[src/rtl/logic_unit_stream_stage.sv]
// Stream front-end for the logical unit: assembles A and B from narrow beats,
// applies AND/OR/XOR/XNOR, and offers the registered result with zero/parity flags.
module logic_unit_stream_stage #(
    parameter int unsigned WIDTH = 32,
    parameter int unsigned BUS_W = 8
) (
    input  logic             clk,
    input  logic             rst_n,
    input  logic             in_valid,
    output logic             in_ready,
    input  logic [BUS_W-1:0] in_data,
    input  logic [1:0]       in_op,
    output logic             out_valid,
    input  logic             out_ready,
    output logic [WIDTH-1:0] out_result,
    output logic             out_zero,
    output logic             out_parity,
    output logic             busy
);

    localparam int unsigned BEATS = WIDTH / BUS_W;
    localparam int unsigned CNT_W = (BEATS > 1) ? $clog2(BEATS) : 1;
    localparam logic [CNT_W-1:0] LAST_BEAT = CNT_W'(BEATS - 1);

    typedef enum logic [1:0] {
        LOAD_A = 2'b00,
        LOAD_B = 2'b01,
        EXEC   = 2'b10,
        OUT    = 2'b11
    } state_t;

    typedef enum logic [1:0] {
        OP_AND  = 2'b00,
        OP_OR   = 2'b01,
        OP_XOR  = 2'b10,
        OP_XNOR = 2'b11
    } op_t;

    state_t           state, state_d;
    logic [CNT_W-1:0] cnt, cnt_d;
    logic [WIDTH-1:0] a, a_d;
    logic [WIDTH-1:0] b, b_d;
    op_t              op, op_d;
    logic             valid_d;
    logic [WIDTH-1:0] result_d;
    logic             zero_d;
    logic             parity_d;
    logic             ready_d;
    logic             busy_d;
    logic             beat;
    logic [WIDTH-1:0] res;

    // Bitwise operation on the assembled operands
    always_comb begin
        res = '0;
        case (op)
            OP_AND:  res = a & b;
            OP_OR:   res = a | b;
            OP_XOR:  res = a ^ b;
            OP_XNOR: res = ~(a ^ b);
            default: res = '0;
        endcase
    end

    // Next-state and next-output logic
    always_comb begin
        state_d  = state;
        cnt_d    = cnt;
        a_d      = a;
        b_d      = b;
        op_d     = op;
        valid_d  = out_valid;
        result_d = out_result;
        zero_d   = out_zero;
        parity_d = out_parity;
        beat     = in_valid && in_ready;

        case (state)
            LOAD_A: begin
                if (beat) begin
                    a_d[cnt * BUS_W +: BUS_W] = in_data;
                    if (cnt == '0) begin
                        op_d = op_t'(in_op);
                    end
                    if (cnt == LAST_BEAT) begin
                        cnt_d   = '0;
                        state_d = LOAD_B;
                    end else begin
                        cnt_d = cnt + CNT_W'(1);
                    end
                end
            end
            LOAD_B: begin
                if (beat) begin
                    b_d[cnt * BUS_W +: BUS_W] = in_data;
                    if (cnt == LAST_BEAT) begin
                        cnt_d   = '0;
                        state_d = EXEC;
                    end else begin
                        cnt_d = cnt + CNT_W'(1);
                    end
                end
            end
            EXEC: begin
                result_d = res;
                zero_d   = ~|res;
                parity_d = ^res;
                valid_d  = 1'b1;
                state_d  = OUT;
            end
            OUT: begin
                // Handoff cycle never accepts input; loading resumes next cycle
                if (out_ready) begin
                    valid_d = 1'b0;
                    cnt_d   = '0;
                    state_d = LOAD_A;
                end
            end
            default: begin
                state_d = LOAD_A;
                cnt_d   = '0;
            end
        endcase

        ready_d = (state_d == LOAD_A) || (state_d == LOAD_B);
        busy_d  = !((state_d == LOAD_A) && (cnt_d == '0));
    end

    // State, operand and output registers
    always_ff @(posedge clk or negedge rst_n) begin
        if (!rst_n) begin
            state      <= LOAD_A;
            cnt        <= '0;
            a          <= '0;
            b          <= '0;
            op         <= OP_AND;
            out_valid  <= 1'b0;
            out_result <= '0;
            out_zero   <= 1'b0;
            out_parity <= 1'b0;
            in_ready   <= 1'b1;
            busy       <= 1'b0;
        end else begin
            state      <= state_d;
            cnt        <= cnt_d;
            a          <= a_d;
            b          <= b_d;
            op         <= op_d;
            out_valid  <= valid_d;
            out_result <= result_d;
            out_zero   <= zero_d;
            out_parity <= parity_d;
            in_ready   <= ready_d;
            busy       <= busy_d;
        end
    end

endmodule

[config.mk]
export PLATFORM = asap7
export DESIGN_NAME = logic_unit_stream_stage
export DESIGN_NICKNAME = d
export VERILOG_FILES = /design/src/rtl/logic_unit_stream_stage.sv
export SDC_FILE = /design/constraint.sdc
export NUM_CORES = 1
export LEC_CHECK = 0
export BUFFER_PORTS_ARGS = -buffer_cell BUFx4_ASAP7_75t_R
export CAP_MARGIN = 10
export CORE_ASPECT_RATIO = 1.2
export CORE_MARGIN = 1.2
export CORE_UTILIZATION = 50
export CORNER = TC
export DETAILED_ROUTE_END_ITERATION = 12
export HOLD_SLACK_MARGIN = 3.0
export PLACE_DENSITY_LB_ADDON = 0.3
export SLEW_MARGIN = 20
export SYNTH_ARGS = -nofsm -noshare
export SYNTH_HDL_FRONTEND = slang
export SYNTH_SLANG_ARGS = --single-unit
[constraint.sdc]
# times in ps, capacitances in fF
create_clock -name clk -period 440 [get_ports clk]
set_input_delay 44 -clock clk [delete_from_list [all_inputs] [get_ports clk]]
set_output_delay 44 -clock clk [all_outputs]
set_load 1 [all_outputs]
# Yosys cells after proc, flatten, opt, wreduce, memory -nomap -nowiden
# Cells that the tools add are included.
# Widths: inputs -> output; s select.
[totals]
reg_bits = 107
latch_bits = 0
ram_bits = 0
mem_bits_ro = 0
input_bits = 14
output_inout_bits = 37
elab_cells = 61
memories = 0
[classes]
add_sub_neg = 2
n_mul = 0
div_mod_pow = 0
order_cmp = 0
n_eq_ne = 9
n_shift = 2
n_mux = 15
bitwise_logic = 4
n_reduce_logical = 18
[ops]
columns = ["cell", "count"]
rows = [
  ["$pmux 32 s4", 1],
  ["$bwmux 32", 2],
  ["$neg 5->34", 1],
  ["$shift 8x34->32 const A", 1],
  ["$shiftx 8x34->32", 1],
  ["$and 32x32->32", 1],
  ["$not 32->32", 1],
  ["$or 32x32->32", 1],
  ["$reduce_or 32->1", 1],
  ["$reduce_xor 32->1", 1],
  ["$xor 32x32->32", 1],
  ["$mux 2", 8],
  ["$eq 2x2->1 const B", 5],
  ["$logic_not 2->1", 5],
  ["$pmux 2 s4", 1],
  ["$eq 2x1->1 const B", 3],
  ["$reduce_and 2->1", 3],
  ["$pmux 2 s2", 1],
  ["$reduce_and 3->1", 1],
  ["$add 2x1->2 const B", 1],
  ["$logic_and 1x1->1", 2],
  ["$logic_not 1->1", 2],
  ["$ne 2x2->1 const B", 1],
  ["$pmux 1 s2", 1],
  ["other kinds (4)", 4],
]

# Longest topological paths before layout
# Gate-level depths: netlist of run 1.
[logic_depth]
depth_word = 7
depth_mapped = 12
mapped_depth_nobuf = 10

# Worst setup path before layout of run 1
# OpenSTA, ideal clock, no wires.
[synth_timing]
path_kind = "reg-to-reg"
start = "register op[0]"
end = "register out_parity"
setup_time_ps = 22.8
arrival_time_ps = 356.0
path_slack_ps = 61.2
path_stages_with_launch = 12
n_path_buf = 2
cell_sequence = "DFFASRHQNx1 > BUFx6f > BUFx12f > XOR2x2 > OA211x2 > AO221x1 > XOR2x2 > XNOR2x1 > XNOR2x2 > XNOR2x1 > XNOR2x1 > AOI21x1"
[synth_between]
elab_chain_len = 3
[synth_lines]
columns = ["element", "line", "text"]
rows = [
  ["start: declaration", "43", "op_t op, op_d;"],
  ["start signal: assignment", "148", "op <= op_d;"],
  ["$eq 2x2->1, or another cell as far along", "56", "case (op)"],
  ["$pmux 32 s4 (*)", "56", ""],
  ["$reduce_xor 32->1 (*)", "107", "parity_d = ^res;"],
  ["end signal: assignment", "152", "out_parity <= parity_d;"],
  ["end: declaration", "17", "output logic out_parity,"],
]
# Every way passes the cells marked *; elsewhere a longest branch is shown, timed or not.
# A chain may end at the register's enable or synchronous reset.

# Worst setup path in the final report of run 1
# Same ends and word-level chain as after synthesis.

==> results of run 1 <==
==> area by class of cell <==
| class | count | share of cell area, % |
|---|---|---|
| multi-input combinational | 700 | 53.77 |
| sequential | 107 | 28.12 |
| timing repair buffer | 114 | 7.822 |
| tie | 107 | 3.244 |
| inverter | 84 | 2.587 |
| tap | 128 | 2.587 |
| clock inverter | 7 | 1.193 |
| clock buffer | 9 | 0.6367 |
| timing repair inverter | 1 | 0.04042 |
==> synthesized netlist by cell type (17+ instances only) <==
cell	n	area (sq um)
AND2x2	17	1.487
AND3x1	33	2.887
AND4x1	18	1.837
AO21x1	64	5.599
AO221x1	20	2.916
AO22x1	21	2.756
BUFx2	83	6.051
DFFASRHQNx1	107	40.56
INVx1	83	3.630
MAJx2	29	3.805
NAND2x1	89	7.786
NOR2x1	30	2.624
OA211x2	50	5.832
OA21x2	107	10.92
OAI21x1	21	2.449
OR3x1	34	2.974
OR4x1	24	2.449
XNOR2x2	27	4.330
XOR2x2	36	5.774
==> worst max-delay path, cell delays in order, from the launching register on <==
cell         delay [ps]
DFFASRHQNx1          76
BUFx6f               29
BUFx10               35
OA211x2              52
OR5x1                44
XNOR2x1              29
XNOR2x1              27
XNOR2x1              25
XNOR2x1              25
XNOR2x1              23
AOI21x1              13
==> metrics by stage <==
step | utilization (%) | hold slack [ps]
2_1_floorplan | - | 17.33
3_3_place_gp | 55.27 | 57.95
3_5_place_dp | 55.27 | 58.58
4_1_cts | 56.57 | 4.271
5_1_grt | 56.84 | 3.970
6_report | 56.84 | 8.510
==> sequential cells by signal (all words and copies together), names as in the netlist <==
signal,flops
b,32
in_ready,1
busy,1
state,2
out_result,32
out_zero,1
op,2
cnt,2
out_parity,1
out_valid,1
a,32
==> cells by family (layout without fill, tap and decap cells) <==
group | after synthesis | after routing | synth area share (%)
compound gates | 328 | 328 | 28.13
simple gates | 267 | 267 | 18.95
buf+inv | 185 | 215 | 9.359
flops | 107 | 107 | 31.11
xor+xnor | 76 | 76 | 9.493
fa+ha+maj | 29 | 29 | 2.918
other cells | 1 | 107 | 0.03355
==> power by group <==
| group | internal (mW) | switching [mW] |
|---|---|---|
| logic | 1.26 | 1.01 |
| registers | 0.494 | 0.203 |
| clock network | 0.0524 | 0.121 |
| total | 1.81 | 1.33 |
==> what timing repair did <==
action | in CTS | in global routing
gates resized for setup | 0 | 1
setup buffers | 0 | 2
hold buffers | 9 | 4
endpoints found under the setup margin | 0 | 2
endpoints found under the hold margin | 79 | 15
==> worst paths after layout <==
path / to / start / depth (start not counted)
max: out_parity / op[0] / 10
min: out_valid / out_ready / 4
max reg2reg: out_parity / op[0] / 10
min reg2reg: out_result[12] / out_result[12] / 1
max in group asynchronous: out_result[20] / rst_n / 4
min in group asynchronous: b[7] / rst_n / 3
==> routing by layer <==
metal / wire length, um / share of wire, %
M2: 1067 / 38
M7: 0 / 0
M5: 52 / 1.8
M3: 1443 / 51
M4: 274 / 9.7
M6: 0 / 0
==> qor.txt, run 1 <==
fill cell count: 1367
total number of vias: 9881
Synth Flop Type: DFFASRHQNx1
Final nets: 1138
gr usage total: 9.814%
setup total negative slack: 0 ps
Setup violations, final: 0
CP Capture Type: register
Setup CP Type: register to register
global route total overflow: 0
worst setup margin: 6.567 ps
CTS tree: built
Initial Util: 51.37%
P per Cell Area: 21800 mW/mm^2
first-pass GRT wire length: 4406 um
Area Overhead vs Synth: 10.65%
maximum vdd drop: 8.508 mV
share of cells above drive strength 1: 37.20%
Critical Path RT: 493 ps
mean post-synth cell area: 0.1313 sq um
FF/Latch Area: 40.56 sq um
Leak: 102.7 nW
final slew viol count: 0
Iter 0 DRT Violations: 329
CP Max Fanout: 71
clk buf depth: 2
min Tclk post-route: 433.4 ps
CTS root buf: BUFx4
global route hottest layer: M2
via count of the first global-routing pass: 8315
post-synth cell types: 40
crit path DAT: 486 ps
DRC viols: 0
fin crit share: 98.51%
max-cap viol count: 0
Cell Count Post-Placement: 1224
GR M4 Demand/Resource: 1.495%
post-DP HPWL: 1961 um
Ys Warns: 1
worst-skew pair later-pin latency: 75 ps
post-route insts no fill: 1257
CP startpoint kind: register
clk_skew: 7.668 ps
RSZ-0062 raised after global routing: no
CTS buffer count: 9
Worst Max-Slew Pin Slew: 189.5 ps
DR vias/cell: 7.861
die area: 344.3 sq um
diode count: 0
Routed Antenna Nets: 0
footprint of the multi-input gates: 77.58 sq um
most frequent cells in the layout: 107 x OA21x2, 107 x DFFASRHQNx1, 107 x TIEHIx1
reg-to-reg slack, setup: 7 ps
Clock Sink Count: 107
Slew headroom: 40.77%
DR pass1 iterations: 4
final wirelength: 2838 um
Synth Cell Area: 130.4 sq um
largest net degree at the start of global routing: 72
Tot Pwr: 3.145 mW
die height: 20.09 um
core box area: 253.8 sq um
Yosys reg bits: 107
fmax: 2307 MHz
gpl congestion: 0.5763
worst slack, placed: 12.45 ps
wire per inst: 2.258 um
M2 usage: 23.88%
Die W: 17.14 um
status: completed
# port buffers: 50
row cnt: 64
Placed Area: 140.3 sq um
Clk pin slew, worst setup/hold paths: 40 ps
post-route cell area: 144.3 sq um
GR Util M3: 20.02%
IO Pins: 51
final hold violations: 0
worst min path class: input pin to register
htree depth: 3
Seq/Total Area, Yosys: 31.11%
asr flop ratio synth: 100.0%
Cells after Synth: 993
(Power assumes the default switching activity.)
==> run 2: changes to the inputs <==
--- a/config.mk
+++ b/config.mk
@@ -7,7 +7,7 @@
 export LEC_CHECK = 0
 export BUFFER_PORTS_ARGS = -buffer_cell BUFx4_ASAP7_75t_R
 export CAP_MARGIN = 10
-export CORE_ASPECT_RATIO = 1.2
+export CORE_ASPECT_RATIO = 1.4
 export CORE_MARGIN = 1.2
 export CORE_UTILIZATION = 50
 export CORNER = TC
==> run 2 against run 1 <==
  * Cell area down 0.54%
  * Flip-flop and latch count unchanged
  * Fmax up 2.0%
  * Sequential power down 2%
  * Total power down 0.67%
  * Wire length down 2.1%
  * Count of clock-buffer cells in the layout up 3
  * Register-to-register slack better by 9 ps
  * Sequential share of layout area up 0.15 points
  * Hold slack better by 0.37 ps
==> qor.txt, run 2 (synthesis results as in run 1) <==
Tot Pwr: 3.124 mW (was 3.145 mW)
fin crit share: 96.54% (was 98.51%)
max-cap viol count: 0 (unchanged)
maximum vdd drop: 8.348 mV (was 8.508 mV)
htree depth: 3 (unchanged)
reg-to-reg slack, setup: 15 ps (was 7 ps)
GR Util M3: 20.78% (was 20.02%)
post-route insts no fill: 1268 (was 1257)
final slew viol count: 0 (unchanged)
DRC viols: 0 (unchanged)
CP Max Fanout: 22 (was 71)
Final nets: 1138 (unchanged)
M3 routed wirelength: 1477 um (was 1443 um)
CP Capture Type: register (unchanged)
worst stage delay on the critical path: 68 ps (was 76 ps)
post-route cell area: 143.5 sq um (was 144.3 sq um)
hold-critical path depth: 2 (was 4)
CTS tree: built (unchanged)
P per Cell Area: 21770 mW/mm^2 (was 21800 mW/mm^2)
RR Startpoint: op[0] (unchanged)
Critical Path RT: 492 ps (was 493 ps)
Worst Max-Slew Pin Slew: 244.7 ps (was 189.5 ps)
register share of total power: 21.9% (was 22.2%)
Slew headroom: 23.53% (was 40.77%)
Net Switching: 1.303 mW (was 1.334 mW)
CTS root buf: BUFx4 (unchanged)
PostCTS Resize Cnt: 0 (unchanged)
crit path DAT: 477 ps (was 486 ps)
Die W: 16.05 um (was 17.14 um)
worst-skew pair later-pin latency: 70 ps (was 75 ps)
die height: 21.51 um (was 20.09 um)
worst reg2reg endpoint: out_zero (was out_parity)
DR vias/cell: 7.666 (was 7.861)
diode count: 0 (unchanged)
via count of the first global-routing pass: 8373 (was 8315)
status: completed (unchanged)
min Tclk post-route: 424.8 ps (was 433.4 ps)
Leak: 102.2 nW (was 102.7 nW)
Setup CP Type: register to register (unchanged)
DR pass1 iterations: 4 (unchanged)
Gate power share: 73.1% (was 72.3%)
row cnt: 70 (was 64)
clk buf depth: 2 (unchanged)
kind of cell adding the most delay to the critical path: simple AND/OR/NAND/NOR gates (was XOR/XNOR gates)
Sw Share: 41.72% (was 42.42%)
worst path bufs/invs: 3 (was 2)
Routed Antenna Nets: 0 (unchanged)
WHS: 8.882 ps (was 8.510 ps)
Clock power frac: 5.0% (was 5.5%)
Clk pin slew, worst setup/hold paths: 32 ps (was 40 ps)
GR M4 Demand/Resource: 2.017% (was 1.495%)
final wirelength: 2777 um (was 2838 um)
global route total overflow: 0 (unchanged)
Internal: 1.820 mW (was 1.810 mW)
Clock Sink Count: 107 (unchanged)
Iter 0 DRT Violations: 385 (was 329)
core box area: 256.2 sq um (was 253.8 sq um)
CTS buffer count: 9 (unchanged)
RSZ-0062 raised after global routing: no (unchanged)
biggest regs: a (32), b (32), out_result (32) (unchanged)
die area: 345.1 sq um (was 344.3 sq um)
Placed Area: 141.4 sq um (was 140.3 sq um)
origin of the worst min-delay path: in_data[1] (was out_ready)
gr usage total: 9.659% (was 9.814%)
wl on M2: 996 um (was 1067 um)
setup total negative slack: 0 ps (unchanged)
post-DP HPWL: 2006 um (was 1961 um)
final hold violations: 0 (unchanged)
Area Overhead vs Synth: 10.05% (was 10.65%)
largest net degree at the start of global routing: 81 (was 72)
CP startpoint kind: register (unchanged)
Setup violations, final: 0 (unchanged)
M2 usage: 21.90% (was 23.88%)
fmax: 2354 MHz (was 2307 MHz)
Initial Util: 50.90% (was 51.37%)
Slowest-stage cell, CP: DFFASRHQNx1 (unchanged)
gpl congestion: 0.5923 (was 0.5763)
worst min path class: input pin to register (unchanged)
first-pass GRT wire length: 4328 um (was 4406 um)
CP Cell Sequence: BUFx6f > BUFx6f > BUFx6f > XOR2x1 > OA211x2 > AO221x1 > AND3x1 > AND4x1 > AND5x1 > AND5x1 > AO21x2 (was BUFx6f > BUFx10 > OA211x2 > OR5x1 > XNOR2x1 > XNOR2x1 > XNOR2x1 > XNOR2x1 > XNOR2x1 > AOI21x1)
Most common cell on crit path: BUFx6f (was XNOR2x1)
WL M4: 248 um (was 274 um)
IO Pins: 51 (unchanged)
worst hold endpoint: b[17] (was out_valid)
Cell Count Post-Placement: 1247 (was 1224)
Reg2Reg Depth: 11 (was 10)
most frequent cells in the layout: 107 x OA21x2, 107 x DFFASRHQNx1, 107 x TIEHIx1 (unchanged)
wire per inst: 2.190 um (was 2.258 um)
# port buffers: 50 (unchanged)
total number of vias: 9721 (was 9881)
share of cells above drive strength 1: 37.15% (was 37.20%)
global route hottest layer: M2 (unchanged)
clk_skew: 5.442 ps (was 7.668 ps)
run 2: cell count changes in the layout (fill, tap and decap cells not counted), moves of 2 or more:
cell,change
BUFx6f,-2
BUFx2,-7
INVx3,+3
INVx8,-2
CKINVDCx8,-3
BUFx3,+13
run 2: per-layer routing:
| layer | part of all wire, % | vias up |
|---|---|---|
| M7 | 0 | - |
| M6 | 0 | 0 |
| M5 | 2.0 | 0 |
| M4 | 8.9 | 57 |
| M3 | 53 | 579 |
| M2 | 36 | 5435 |
| M1 | - | 3650 |
run 2: worst max path at each step:
stage                      from    endpoint  cells past startpoint
after floorplan           op[0]  out_parity                     11
after CTS                 op[0]    out_zero                     10
final                     op[0]    out_zero                     11
after global placement    op[0]  out_parity                     10
after detailed placement  op[0]  out_parity                     10
after global routing      op[0]    out_zero                     11
run 2: worst reg2reg max path: stages (launching register included):
cell and delay (ps):
DFFASRHQNx1 68, BUFx6f 25, BUFx6f 29, BUFx6f 38
XOR2x1 23, OA211x2 28, AO221x1 30, AND3x1 28
AND4x1 31, AND5x1 45, AND5x1 43, AO21x2 18
run 2: power by group through the flow:
stage | registers [mW] | logic, mW | clock network [mW]
final | 0.684 | 2.28 | 0.156
after global routing | 0.696 | 2.37 | 0.167
after CTS | 0.685 | 2.28 | 0.158
after detailed placement | 0.695 | 2.27 | 0
after global placement | 0.693 | 2.25 | 0
after floorplan | 0.610 | 2.09 | 0
run 2: stage by stage:
stage,util (%),setup slack (ps)
global route,56.02,6.129
global placement,55.18,11.13
finish,56.02,15.24
detailed placement,55.18,7.477
CTS,55.90,5.841
floorplan,-,61.22
run 2: timing repair:
action,CTS,global route
setup buffers,0,1
setup endpoints to repair,0,2
hold endpoints to repair,3,2
hold buffers,3,2
run 2: layout make-up:
type	count	area, sq um
repair buffers	115	11.24
inverters	84	3.718
clock buffers	12	1.371
clock inverters	3	0.2624
well taps	140	4.082
flip-flops and latches	107	40.56
fillers	1360	112.7
multi-input cells	700	77.58
tie cells	107	4.680
==> run 3: changes to the inputs <==
--- a/config.mk
+++ b/config.mk
@@ -9,7 +9,7 @@
 export CAP_MARGIN = 10
 export CORE_ASPECT_RATIO = 1.4
 export CORE_MARGIN = 1.2
-export CORE_UTILIZATION = 50
+export CORE_UTILIZATION = 26
 export CORNER = TC
 export DETAILED_ROUTE_END_ITERATION = 12
 export HOLD_SLACK_MARGIN = 3.0
==> run 3 against run 2 <==
  * Sequential power increased by 0.9%
  * Via count decreased by 0.24%
  * Critical path depth decreased by 1
  * Non-clock buffer count increased by 1
  * Largest power group unchanged
  * Core utilization decreased by 26 points
  * Register-to-register slack got worse by 4 ps
  * Flip-flop and latch count unchanged
  * Total power increased by 2.2%
  * Global-route usage decreased by 3.5 points
  * Hold slack improved by 3.4 ps
  * First-iteration DRC count decreased by 51%
==> qor.txt, run 3 (synthesis results as in run 1) <==
status: completed (unchanged)
Most common cell on crit path: XNOR2x1 (was BUFx6f)
Clock Sink Count: 107 (unchanged)
final hold violations: 0 (unchanged)
worst min path class: input pin to register (unchanged)
Worst Max-Slew Pin Slew: 208.9 ps (was 244.7 ps)
GR M4 Demand/Resource: 0.9579% (was 2.017%)
Slowest-stage cell, CP: DFFASRHQNx1 (unchanged)
max-cap viol count: 0 (unchanged)
Final nets: 1139 (was 1138)
crit path DAT: 468 ps (was 477 ps)
via count of the first global-routing pass: 8482 (was 8373)
final wirelength: 3189 um (was 2777 um)
biggest regs: a (32), b (32), out_result (32) (unchanged)
final core occ: 29.74% (was 56.02%)
CTS root buf: BUFx8 (was BUFx4)
setup total negative slack: 0 ps (unchanged)
post-route cell area: 146.8 sq um (was 143.5 sq um)
Initial Util: 26.42% (was 50.90%)
worst-skew pair later-pin latency: 60 ps (was 70 ps)
GR Util M3: 14.01% (was 20.78%)
Critical Path RT: 480 ps (was 492 ps)
row cnt: 97 (was 70)
min Tclk post-route: 428.6 ps (was 424.8 ps)
Setup CP Type: register to register (unchanged)
Clk pin slew, worst setup/hold paths: 23 ps (was 32 ps)
CTS tree: built (unchanged)
# port buffers: 50 (unchanged)
CP Cell Sequence: INVx3 > AO221x1 > OA211x2 > OR5x1 > XOR2x2 > XNOR2x1 > XNOR2x1 > XNOR2x1 > XNOR2x1 > AOI21x1 (was BUFx6f > BUFx6f > BUFx6f > XOR2x1 > OA211x2 > AO221x1 > AND3x1 > AND4x1 > AND5x1 > AND5x1 > AO21x2)
DR pass1 iterations: 4 (unchanged)
M2 usage: 13.21% (was 21.90%)
gr usage total: 6.191% (was 9.659%)
P per Cell Area: 21750 mW/mm^2 (was 21770 mW/mm^2)
final slew viol count: 0 (unchanged)
worst setup margin: 11.44 ps (was 15.24 ps)
Setup violations, final: 0 (unchanged)
Area Overhead vs Synth: 12.59% (was 10.05%)
total number of vias: 9698 (was 9721)
CP Max Fanout: 17 (was 22)
global route total overflow: 0 (unchanged)
IO Pins: 51 (unchanged)
CTS buffer count: 9 (unchanged)
diode count: 0 (unchanged)
worst slack, placed: 7.827 ps (was 7.477 ps)
Slew headroom: 34.72% (was 23.53%)
RSZ-0062 raised after global routing: no (unchanged)
Routed Antenna Nets: 0 (unchanged)
hold-critical path depth: 2 (unchanged)
CP Capture Type: register (unchanged)
largest net degree at the start of global routing: 60 (was 81)
clk_skew: 5.049 ps (was 5.442 ps)
die area: 616.2 sq um (was 345.1 sq um)
DRC viols: 0 (unchanged)
post-DP HPWL: 2330 um (was 2006 um)
WHS: 12.32 ps (was 8.882 ps)
DR vias/cell: 7.325 (was 7.666)
most frequent cells in the layout: 107 x OA21x2, 107 x DFFASRHQNx1, 107 x TIEHIx1 (unchanged)
fin crit share: 97.40% (was 96.54%)
fmax: 2333 MHz (was 2354 MHz)
CP startpoint kind: register (unchanged)
share of cells above drive strength 1: 37.26% (was 37.15%)
first-pass GRT wire length: 4800 um (was 4328 um)
clk buf depth: 2 (unchanged)
wire per inst: 2.409 um (was 2.190 um)
Tot Pwr: 3.194 mW (was 3.124 mW)
Die W: 21.33 um (was 16.05 um)
Cell Count Post-Placement: 1306 (was 1247)
post-route insts no fill: 1324 (was 1268)
Iter 0 DRT Violations: 188 (was 385)
Reg2Reg Depth: 10 (was 11)
htree depth: 3 (unchanged)
Placed Area: 143.7 sq um (was 141.4 sq um)
global route hottest layer: M3 (was M2)
maximum vdd drop: 7.866 mV (was 8.348 mV)
worst stage delay on the critical path: 87 ps (was 68 ps)
die height: 28.90 um (was 21.51 um)
core box area: 493.6 sq um (was 256.2 sq um)
Leak: 104.3 nW (was 102.2 nW)
gpl congestion: 0.5315 (was 0.5923)
run 3: layout make-up:
class                   instances  area, sq um
clock buffers                  10        1.648
clock inverters                 6        1.283
fillers                      2313        346.8
inverters                      84        3.718
multi-input cells             700        77.58
flip-flops and latches        107        40.56
well taps                     194        5.657
tie cells                     107        4.680
repair buffers                116        11.68
run 3: metal layers:
layer	vias up	part of all wire [%]	wire length (um)
M2	5596	37	1188
M1	3654	-	-
M5	0	2.3	73
M7	-	0	0
M6	0	0	0
M3	401	55	1746
M4	47	5.6	180
run 3: where the power goes:
group	switching [mW]	internal [mW]
Combinational	1.03	1.28
Clock	0.116	0.0823
Sequential	0.193	0.497
run 3: final timing paths:
kind	slack (ps)	from	end
worst max register to register	11	op[0]	out_parity
worst min-delay path	12	in_op[1]	op[1]
worst min register to register	58	out_result[11]	out_result[11]
max in group asynchronous	315	rst_n	out_result[21]
worst max-delay path	11	op[0]	out_parity
min in group asynchronous	15	rst_n	a[29]
run 3: repair_timing:
item / 4_1_cts / 5_1_grt
endpoints found under the setup margin: 0 / 1
hold buffers: 1 / 0
setup buffers: 0 / 1
resized for setup: 0 / 0
hold endpoints to repair: 1 / 0
run 3: worst max-delay path: cells and delay by family, from the launching register on:
kind | cells | cell delay [ps]
XOR/XNOR | 5 | 135
AO/OA/AOI/OAI | 3 | 87
flip-flops | 1 | 87
AND/OR/NAND/NOR | 1 | 55
buffers and inverters | 1 | 41
